### src/rtl/zbus_target.sv
`default_nettype none
// ============================================================================
// Module   : zbus_target
// Purpose  : Z80 bus responder. Synchronises the Z80 strobes, decodes one I/O
//            port (plus a memory page when ZBUS_MEM_EN is defined) and issues
//            single-cycle register-file read/write strobes.
// Revision : 1.0  initial release
// ============================================================================
module zbus_target #(
   parameter logic [7:0] PORT_LO  = 8'hAB,
   parameter int         REG_BITS = 4
`ifdef ZBUS_MEM_EN
   ,
   parameter logic [7:0] MEM_PAGE = 8'h3F
`endif
) (
   input  logic                clk,
   input  logic                rst,
   input  logic                mreq_n,
   input  logic                iorq_n,
   input  logic                rd_n,
   input  logic                wr_n,
   input  logic [15:0]         a,
   input  logic [7:0]          d_in,
   output logic [7:0]          d_out,
   output logic                d_oe,
   output logic [REG_BITS-1:0] reg_idx,
   output logic [7:0]          reg_wdata,
   output logic                reg_wr,
   output logic                reg_rd,
   input  logic [7:0]          reg_rdata,
   output logic                busy
);

   typedef enum logic [2:0] {
      ST_ARM      = 3'd0,
      ST_IDLE     = 3'd1,
      ST_RD_REQ   = 3'd2,
      ST_RD_DRV   = 3'd3,
      ST_WR       = 3'd4,
      ST_WAIT_REL = 3'd5
   } state_t;

   // Strobe vector order: [0]=wr_n [1]=rd_n [2]=iorq_n [3]=mreq_n.
   // rd/wr reset to "active" so ARM only leaves once a genuine release is seen.
`ifdef ZBUS_MEM_EN
   localparam int c_NSYNC = 4;
   logic [c_NSYNC-1:0] w_strb_raw;
   assign w_strb_raw = {mreq_n, iorq_n, rd_n, wr_n};
`else
   localparam int c_NSYNC = 3;
   logic [c_NSYNC-1:0] w_strb_raw;
   logic               w_unused_bits;
   assign w_strb_raw    = {iorq_n, rd_n, wr_n};
   assign w_unused_bits = ^{mreq_n, a};
`endif
   localparam logic [c_NSYNC-1:0] c_SYNC_RST = {{(c_NSYNC-2){1'b1}}, 2'b00};

   logic [c_NSYNC-1:0]  r_sync1;
   logic [c_NSYNC-1:0]  r_sync2;

   state_t              r_state;
   state_t              w_state_nx;
   logic [7:0]          r_d_out;
   logic [7:0]          w_d_out_nx;
   logic                r_d_oe;
   logic                w_d_oe_nx;
   logic [REG_BITS-1:0] r_reg_idx;
   logic [REG_BITS-1:0] w_reg_idx_nx;
   logic [7:0]          r_reg_wdata;
   logic [7:0]          w_reg_wdata_nx;
   logic                r_reg_wr;
   logic                w_reg_wr_nx;
   logic                r_reg_rd;
   logic                w_reg_rd_nx;

   logic                w_wr_s;
   logic                w_rd_s;
   logic                w_iorq_s;
   logic                w_rd_act;
   logic                w_wr_act;
   logic                w_any_strb;
   logic                w_io_hit;
   logic                w_hit;
   logic                w_cyc;
   logic                w_rd_rel;
   logic [REG_BITS-1:0] w_idx;

   always_ff @(posedge clk) begin
      if (rst) begin
         r_sync1 <= c_SYNC_RST;
         r_sync2 <= c_SYNC_RST;
      end else begin
         r_sync1 <= w_strb_raw;
         r_sync2 <= r_sync1;
      end
   end

   assign w_wr_s     = r_sync2[0];
   assign w_rd_s     = r_sync2[1];
   assign w_iorq_s   = r_sync2[2];
   assign w_rd_act   = ~w_rd_s &  w_wr_s;
   assign w_wr_act   =  w_rd_s & ~w_wr_s;
   assign w_any_strb = ~w_rd_s | ~w_wr_s;
   assign w_io_hit   = ~w_iorq_s & (a[7:0] == PORT_LO);

`ifdef ZBUS_MEM_EN
   logic w_mreq_s;
   logic w_mem_hit;
   logic r_mem_acc;
   logic w_mem_acc_nx;

   assign w_mreq_s  = r_sync2[3];
   assign w_mem_hit = ~w_mreq_s & w_iorq_s & (a[15:8] == MEM_PAGE);
   assign w_hit     = w_io_hit | w_mem_hit;
   assign w_cyc     = ~w_iorq_s | ~w_mreq_s;
   assign w_idx     = w_io_hit ? a[8 +: REG_BITS] : a[REG_BITS-1:0];
   // A memory read is released by /MREQ instead of /IORQ.
   assign w_rd_rel  = w_rd_s | (r_mem_acc ? w_mreq_s : w_iorq_s);

   always_ff @(posedge clk) begin
      if (rst) begin
         r_mem_acc <= 1'b0;
      end else begin
         r_mem_acc <= w_mem_acc_nx;
      end
   end
`else
   assign w_hit    = w_io_hit;
   assign w_cyc    = ~w_iorq_s;
   assign w_idx    = a[8 +: REG_BITS];
   assign w_rd_rel = w_rd_s | w_iorq_s;
`endif

   always_ff @(posedge clk) begin
      if (rst) begin
         r_state     <= ST_ARM;
         r_d_out     <= 8'h00;
         r_d_oe      <= 1'b0;
         r_reg_idx   <= '0;
         r_reg_wdata <= 8'h00;
         r_reg_wr    <= 1'b0;
         r_reg_rd    <= 1'b0;
      end else begin
         r_state     <= w_state_nx;
         r_d_out     <= w_d_out_nx;
         r_d_oe      <= w_d_oe_nx;
         r_reg_idx   <= w_reg_idx_nx;
         r_reg_wdata <= w_reg_wdata_nx;
         r_reg_wr    <= w_reg_wr_nx;
         r_reg_rd    <= w_reg_rd_nx;
      end
   end

   always_comb begin
      w_state_nx     = r_state;
      w_d_out_nx     = r_d_out;
      w_d_oe_nx      = r_d_oe;
      w_reg_idx_nx   = r_reg_idx;
      w_reg_wdata_nx = r_reg_wdata;
      w_reg_wr_nx    = 1'b0;
      w_reg_rd_nx    = 1'b0;
`ifdef ZBUS_MEM_EN
      w_mem_acc_nx   = r_mem_acc;
`endif
      case (r_state)
         ST_ARM: begin
            if (w_rd_s && w_wr_s) begin
               w_state_nx = ST_IDLE;
            end
         end
         ST_IDLE: begin
            // A lone /RD or /WR without /IORQ (or /MREQ) is not a cycle yet.
            if (w_cyc && w_any_strb) begin
               if (w_hit && w_rd_act) begin
                  w_reg_idx_nx = w_idx;
                  w_reg_rd_nx  = 1'b1;
                  w_state_nx   = ST_RD_REQ;
`ifdef ZBUS_MEM_EN
                  w_mem_acc_nx = w_mem_hit;
`endif
               end else if (w_hit && w_wr_act) begin
                  w_reg_idx_nx   = w_idx;
                  w_reg_wdata_nx = d_in;
                  w_state_nx     = ST_WR;
               end else begin
                  w_state_nx = ST_WAIT_REL;
               end
            end
         end
         ST_RD_REQ: begin
            // Register data arrives the cycle after the read strobe.
            if (!r_reg_rd) begin
               w_d_out_nx = reg_rdata;
               w_d_oe_nx  = 1'b1;
               w_state_nx = ST_RD_DRV;
            end
         end
         ST_RD_DRV: begin
            if (w_rd_rel) begin
               w_d_oe_nx  = 1'b0;
               w_state_nx = ST_IDLE;
            end
         end
         ST_WR: begin
            w_reg_wr_nx = 1'b1;
            w_state_nx  = ST_WAIT_REL;
         end
         ST_WAIT_REL: begin
            if (w_rd_s && w_wr_s) begin
               w_state_nx = ST_IDLE;
            end
         end
         default: begin
            w_state_nx = ST_ARM;
         end
      endcase
   end

   assign d_out     = r_d_out;
   assign d_oe      = r_d_oe;
   assign reg_idx   = r_reg_idx;
   assign reg_wdata = r_reg_wdata;
   assign reg_wr    = r_reg_wr;
   assign reg_rd    = r_reg_rd;
   assign busy      = (r_state != ST_IDLE);

endmodule
`default_nettype wire

### config.mk
export PLATFORM = ihp-sg13g2
export DESIGN_NAME = zbus_target
export DESIGN_NICKNAME = d
export VERILOG_FILES = /design/src/rtl/zbus_target.sv
export SDC_FILE = /design/constraint.sdc
export NUM_CORES = 1
export LEC_CHECK = 0
export BUFFER_PORTS_ARGS = -buffer_cell sg13g2_buf_2
export CAP_MARGIN = 20
export CORE_MARGIN = 25
export CORE_UTILIZATION = 50
export CTS_BUF_LIST = sg13g2_buf_8
export CTS_CLUSTER_SIZE = 5
export DETAILED_ROUTE_END_ITERATION = 7
export PLACE_DENSITY = 0.82
export SLEW_MARGIN = 20
export SYNTH_ARGS = -nofsm -noshare
export SYNTH_HDL_FRONTEND = slang
export SYNTH_SLANG_ARGS = --single-unit
### constraint.sdc
create_clock -name clk -period 2.65 [get_ports clk]
set_input_delay 0.53 -clock clk [delete_from_list [all_inputs] [get_ports clk]]
set_output_delay 0.53 -clock clk [all_outputs]
set_load 0.02 [all_outputs]
==> results of run 1 <==
## where the power goes
group / internal (mW) / switching, mW / total [mW]
clock: 0.248 / 0.124 / 0.373
sequential: 0.658 / 0.00210 / 0.660
combinational: 0.0191 / 0.0187 / 0.0378
total: 0.926 / 0.145 / 1.07
## final timing paths
| path | endpoint | start | slack (ps) |
|---|---|---|---|
| hold / removal | r_sync2[1]$_SDFF_PP0_ | r_sync1[1]$_SDFF_PP0_ | 250 |
| setup reg to reg | reg_wdata[2]$_SDFFE_PP0P_ | r_sync2[2]$_SDFF_PP1_ | 1140 |
| setup / recovery | reg_wdata[2]$_SDFFE_PP0P_ | a[3] | 890 |
| hold reg to reg | r_sync2[1]$_SDFF_PP0_ | r_sync1[1]$_SDFF_PP0_ | 250 |
## state kept, by name (all words and copies together), names as in the netlist, 3 cells and up
| signal | cells |
|---|---|
| r_state | 3 |
| r_sync2 | 3 |
| reg_wdata | 8 |
| d_out | 8 |
| reg_idx | 4 |
| r_sync1 | 3 |
## final cells by class
class | count | area (um^2)
multi-input cells | 99 | 985.2
clock buffers | 9 | 212.3
tie cells | 32 | 232.2
repair buffers | 63 | 558.8
flip-flops and latches | 32 | 1568
fillers | 229 | 1305
inverters | 1 | 5.443
## cells by family (layout without fill, tap and decap cells)
logic type,after synthesis,count (layout),share of synthesized area [%]
other,1,32,0.2782
muxes,8,8,5.563
AOI/OAI and AO/OA,18,18,6.259
buffers and inverters,7,73,1.878
and+or+nand+nor,73,73,25.94
DFF,32,32,60.08
## synthesized netlist by cell type
cell type / count / area, um^2
nor2b_2: 2 / 25.40
nor3_1: 3 / 27.22
nor4_2: 2 / 43.55
nand2b_1: 17 / 154.2
tiehi: 1 / 7.258
or2_1: 6 / 54.43
nand2_1: 12 / 87.09
nor2_1: 5 / 36.29
nor2b_1: 15 / 136.1
a21oi_1: 15 / 136.1
nand4_1: 1 / 10.89
dfrbpq_1: 32 / 1568
mux2_1: 8 / 145.2
nor4_1: 3 / 32.66
inv_1: 1 / 5.443
buf_1: 6 / 43.55
o21ai_1: 3 / 27.22
or3_2: 1 / 14.52
and2_1: 6 / 54.43
## per-layer routing
metal   up-vias  routed length [um]
Metal2      494                3461
Metal3       27                1978
Metal1      649                   -
Metal5        -                   0
Metal4        0                 123
## through the flow
| step | setup slack, ps | instance area, um^2 | power, mW |
|---|---|---|---|
| floorplan | 997.6 | 2834 | 0.6822 |
| global placement | 764.0 | 3349 | 0.7006 |
| detailed placement | 724.7 | 3349 | 0.7022 |
| CTS | 885.3 | 3562 | 1.076 |
| global route | 785.0 | 3562 | 1.100 |
| finish | 887.9 | 3562 | 1.071 |
==> metrics.txt, run 1 <==
status=completed; Metal3 Resource Use GR=6.919%; Metal2 Track Usage GR=16.06%; fin crit share=66.50%; Critical Path End Type=register; GR peak layer=Metal2; Pins Over Slew Limit=0; post-route insts no fill=236; most frequent cells in the layout=buf_2, dfrbpq_1, tiehi; clk root buf=buf_8; CTS tree=built; Nets=276; Crit path buffers/inverters=1; DR vias/cell=4.958; Reg clk slew, reported paths=20 ps; Post-Route Skew=1.833 ps; # setup viols final=0; largest buffer count on any clock path=2; Hold Crit Depth=1; Die H=122.2 um; largest net degree at the start of global routing=9; mapped cell area=2609 um^2; Pre-antenna DRT Iters=4; Final min period=1762 ps; Sink Count=32; Max Freq=567.5 MHz; critical path's top delay family=simple AND/OR/NAND/NOR gates; Via Count=1,170; overall routed net length=5.563 mm; flops & latches, synth=32; worst-case vdd ir drop=0.003791 V; Cell Chain, Critical Path=buf_2 > nor2b_2 > nand4_1 > nor4_2 > mux2_1 > nor2b_1; hold_ws=254.3 ps; # IOs=62; max-fanout violation count=0; Die Width=122.2 um; Worst Setup Start Kind=input pin; Critical Path AT=1810 ps; Clk Latency, worst-skew pair=170 ps; input/output buffers=56; TNS Setup=0 ps; tap cells=0; RSZ-0062 raised after global routing=no; post-route antenna net violation count=0; Core Rows=18; number of global-route vias before repair=1,227; Core Area=4866 um^2; area delta synth->final=36.51%; dpl cells=227; first-pass GRT wire length=8.380 mm; initial antenna violation count=0; total CTS buffers=9; worst hold path class=register to register; Crit path largest cell delay=510 ps; Post-CTS Resized=0; initial DRC count=67; n_diodes=0; drt drc=0; die footprint=14,940 um^2; count of mapped cells out of synthesis=139; Leak=102.2 nW; Netlist cell types=19; sequential-to-total area share from yosys stat=60.08%; Power Density=300.7 nW/um^2; DR WL/cell=23.57 um; Metal4 Usage GRT=0.09653%; syn avg cell area=18.77 um^2; Layout Utilization=73.19%; routability cong.=0.5202; Max Cap Viol=0; Worst Tran Pin Value=502.2 ps; critical path's slowest cell=nor4_2; setup bufs post-CTS=0; global route overflow=0; most common cell after layout, fill and taps aside=buf_2; Detail Placement HPWL=4.669 mm; Final Hold Vio Count=0; R2R cell count=5; Crit Path Max Fanout=8; Levels on crit path=6; Setup CP Type=input pin to register; gr usage total=5.484%; layout cell share with drive strength beyond 1=29.66%; slew margin rel.=79.97%; required time of the critical path=2700 ps; initial core utilization=53.62%; H-tree depth=3; Yosys Warn Count=1; Post-CTS Hold Fix Bufs=0
No activity file was read; power rests on OpenSTA's default activity.
==> run 2, diff against run 1 <==
--- a/config.mk
+++ b/config.mk
@@ -5,6 +5,7 @@
 export SDC_FILE = /design/constraint.sdc
 export NUM_CORES = 1
 export LEC_CHECK = 0
+export ABC_AREA = 1
 export BUFFER_PORTS_ARGS = -buffer_cell sg13g2_buf_2
 export CAP_MARGIN = 20
 export CORE_MARGIN = 25
@@ -12,7 +13,7 @@
 export CTS_BUF_LIST = sg13g2_buf_8
 export CTS_CLUSTER_SIZE = 5
 export DETAILED_ROUTE_END_ITERATION = 7
-export PLACE_DENSITY = 0.82
+export PLACE_DENSITY = 0.81
 export SLEW_MARGIN = 20
 export SYNTH_ARGS = -nofsm -noshare
 export SYNTH_HDL_FRONTEND = slang
==> constraint.sdc (replaced) <==
create_clock -name clk -period 1.8 [get_ports clk]
set_input_delay 0.36 -clock clk [delete_from_list [all_inputs] [get_ports clk]]
set_output_delay 0.36 -clock clk [all_outputs]
set_load 0.02 [all_outputs]
==> run 2 against run 1 <==
  * Synthesized area grew 4.8%
  * Design area grew 2.4%
  * Clock skew shrank 0.68 ps
  * Critical endpoint is now reg_wdata[6]$_SDFFE_PP0P_
  * Largest cell class unchanged
==> metrics.txt, run 2 <==
status=completed (unchanged); Crit Path Max Fanout=7 (was 8); R2R cell count=9 (was 5); fin crit share=69.77%; H-tree depth=3 (unchanged); Worst Setup Start Kind=register (was input pin); hold_ws=254.9 ps (was 254.3 ps); Crit path largest cell delay=240 ps (was 510 ps); worst-case vdd ir drop=0.007823 V (was 0.003791 V); Power Density=462.5 nW/um^2 (was 300.7 nW/um^2); Post-CTS Hold Fix Bufs=0 (unchanged); most used cell, CP=nand2_2; total CTS buffers=9 (unchanged); area delta synth->final=33.38% (was 36.51%); Internal=1.415 mW (was 0.9256 mW); Cell Chain, Critical Path=inv_4 > nor2_2 > nand2_2 > nor3_2 > nand2_2 > buf_4 > buf_1 > o21ai_1 > a21oi_1 (was buf_2 > nor2b_2 > nand4_1 > nor4_2 > mux2_1 > nor2b_1); max-fanout violation count=0 (unchanged); Final min period=1256 ps; mapped cell area=2734 um^2 (was 2609 um^2); Via Count=1,225 (was 1,170); footprint of the multi-input gates=878.2 um^2 (was 985.2 um^2); Critical Path End Type=register (unchanged); overall routed net length=5.545 mm (was 5.563 mm); Reg clk slew, reported paths=20 ps (about the same); switching power=0.2719 mW (was 0.1452 mW); number of global-route vias before repair=1,275 (was 1,227); syn avg cell area=16.18 um^2 (was 18.77 um^2); r2r startpoint=r_state[0]$_SDFFE_PP0P_ (was r_sync2[2]$_SDFF_PP1_); flops & latches, synth=32 (unchanged); layout cell share with drive strength beyond 1=28.09% (was 29.66%); global route overflow=0 (unchanged); routability cong.=0.4957 (was 0.5202); input/output buffers=56 (unchanged); slew margin rel.=92.02% (was 79.97%); first-pass GRT wire length=8.352 mm (was 8.380 mm); TNS Setup=0 ps (unchanged); largest net degree at the start of global routing=9 (unchanged); critical path's top delay family=simple AND/OR/NAND/NOR gates (unchanged); Reg power frac=59.5% (was 61.7%); top cell type by total area after synthesis=dfrbpq_1 (unchanged); leading post-synthesis cells by instance count=dfrbpq_1, inv_1, a21oi_1 (was dfrbpq_1, nand2b_1, a21oi_1, nor2b_1, nand2_1); CP endpoint=reg_wdata[6]$_SDFFE_PP0P_ (was reg_wdata[2]$_SDFFE_PP0P_); Netlist cell types=20 (was 19); Crit path buffers/inverters=3 (was 1); Leak=120.9 nW (was 102.2 nW); n_diodes=0 (unchanged); Core Area=5274 um^2 (was 4866 um^2); register area=1568 um^2 (unchanged); Critical Path AT=1290 ps (was 1810 ps); gr usage total=5.074% (was 5.484%); count of mapped cells out of synthesis=169 (was 139); drt drc=0 (unchanged); Final Hold Vio Count=0 (unchanged); most common cell after layout, fill and taps aside=buf_2 (unchanged); Levels on crit path=9 (was 6); Logic pwr share=8.2% (was 3.5%); tap cells=0 (unchanged); clk root buf=buf_8 (unchanged); Worst Tran Pin Value=200.0 ps (was 502.2 ps); worst hold path class=register to register (unchanged); die footprint=15,360 um^2 (was 14,940 um^2); Core Rows=19 (was 18); Clk Latency, worst-skew pair=160 ps (was 170 ps); synth top area cells=dfrbpq_1, a21oi_1, o21ai_1 (was dfrbpq_1, nand2b_1, mux2_1); initial core utilization=51.84% (was 53.62%); Sink Count=32 (unchanged); Post-Route Skew=1.157 ps (was 1.833 ps); Detail Placement HPWL=4.570 mm (was 4.669 mm); post-route antenna net violation count=0 (unchanged); # setup viols final=0 (unchanged); top-count cell post-synth=dfrbpq_1 (unchanged); Yosys Warn Count=1 (unchanged); DR WL/cell=20.77 um (was 23.57 um); Most used DFF post-synth=dfrbpq_1 (unchanged); Die Width=124.0 um (was 122.2 um); FF-to-FF setup slack=540 ps (was 1140 ps); Setup CP Type=register to register (was input pin to register); Pre-antenna DRT Iters=4 (unchanged); Pins Over Slew Limit=0 (unchanged); DR vias/cell=4.588 (was 4.958); initial DRC count=51 (was 67); RSZ-0062 raised after global routing=no (unchanged); most frequent cells in the layout=buf_2, dfrbpq_1, tiehi (unchanged); Die H=124.0 um (was 122.2 um); sequential-to-total area share from yosys stat=57.33% (was 60.08%); Post-CTS Resized=0 (unchanged); CTS tree=built (unchanged); Nets=307 (was 276); Max Cap Viol=0 (unchanged); proportion of power drawn by the clock network=32.3% (was 34.8%); critical path's slowest cell=dfrbpq_1 (was nor4_2); switching part of the total=16.12% (was 13.56%); initial antenna violation count=0 (unchanged); Yosys top cell area share=57.33% (was 60.08%); setup bufs post-CTS=0 (unchanged); required time of the critical path=1840 ps (was 2700 ps); RR Endpoint=reg_wdata[6]$_SDFFE_PP0P_ (was reg_wdata[2]$_SDFFE_PP0P_); largest buffer count on any clock path=2 (unchanged); # IOs=62 (unchanged); Max Freq=796.2 MHz; crit path launch=r_state[0]$_SDFFE_PP0P_ (was a[3]); FILL cells=278 (was 229)
run 2: cell count changes after synthesis, sizes merged, moves of 6 or more:
| cell | delta |
|---|---|
| or2 | -6 |
| a21oi | +9 |
| nor2b | -12 |
| mux2 | -8 |
| nor2 | +9 |
| inv | +29 |
| nand2b | -12 |
| o21ai | +16 |
| nand3 | +8 |
| and2 | -6 |
run 2: cells by family after synthesis:
group	synth area share (%)
other	0.2654
AO/OA/AOI/OAI	14.47
flip-flops	57.33
buffers and inverters	10.29
AND/OR/NAND/NOR	17.65
run 2: worst min-delay path by stage:
stage / endpoint / start / cells past startpoint
after floorplan: r_sync2[0]$_SDFF_PP0_ / r_sync1[0]$_SDFF_PP0_ / 1
after global placement: r_sync2[1]$_SDFF_PP0_ / r_sync1[1]$_SDFF_PP0_ / 1
after detailed placement: r_sync2[1]$_SDFF_PP0_ / r_sync1[1]$_SDFF_PP0_ / 1
after CTS: r_sync2[1]$_SDFF_PP0_ / r_sync1[1]$_SDFF_PP0_ / 1
final: r_sync2[1]$_SDFF_PP0_ / r_sync1[1]$_SDFF_PP0_ / 1
after global routing: r_sync2[1]$_SDFF_PP0_ / r_sync1[1]$_SDFF_PP0_ / 1
run 2: metrics by stage:
stage | cells | setup slack (ps) | total power [mW] | instance area (um^2) | utilization [%]
after floorplan | 200 | 729.5 | 1.098 | 2959 | -
after global placement | 258 | 468.9 | 1.144 | 3435 | 65.12
after detailed placement | 258 | 432.2 | 1.148 | 3435 | 65.12
after CTS | 267 | 540.9 | 1.698 | 3647 | 69.14
after global routing | 267 | 406.4 | 1.749 | 3647 | 69.14
final | 267 | 544.1 | 1.687 | 3647 | 69.14
run 2: final cells by class:
type                       count  area share [%]
multi-input combinational     98           24.08
clock buffer                   9           5.821
tie                           32           6.368
timing repair buffer          66           16.12
sequential                    32           42.99
inverter                      30           4.627
run 2: worst reg2reg max path, delay by kind of cell, from the launching register on:
family	cells	stage delay, ps
AND/OR/NAND/NOR	4	360
buffers and inverters	3	320
flip-flops	1	240
AO/OA/AOI/OAI	2	210
run 2: power by group through the flow:
stage	clock network [mW]	registers [mW]	logic, mW
global placement	0	1.01	0.134
detailed placement	0	1.01	0.137
finish	0.544	1.00	0.139
global route	0.585	1.01	0.158
CTS	0.557	1.00	0.138
floorplan	0	1.01	0.0870
run 2: routing by layer:
metal / routed length (um) / global-route usage, %
Metal5: 0 / 0
Metal3: 2000 / 6.542
Metal4: 78 / 0
Metal2: 3467 / 14.75
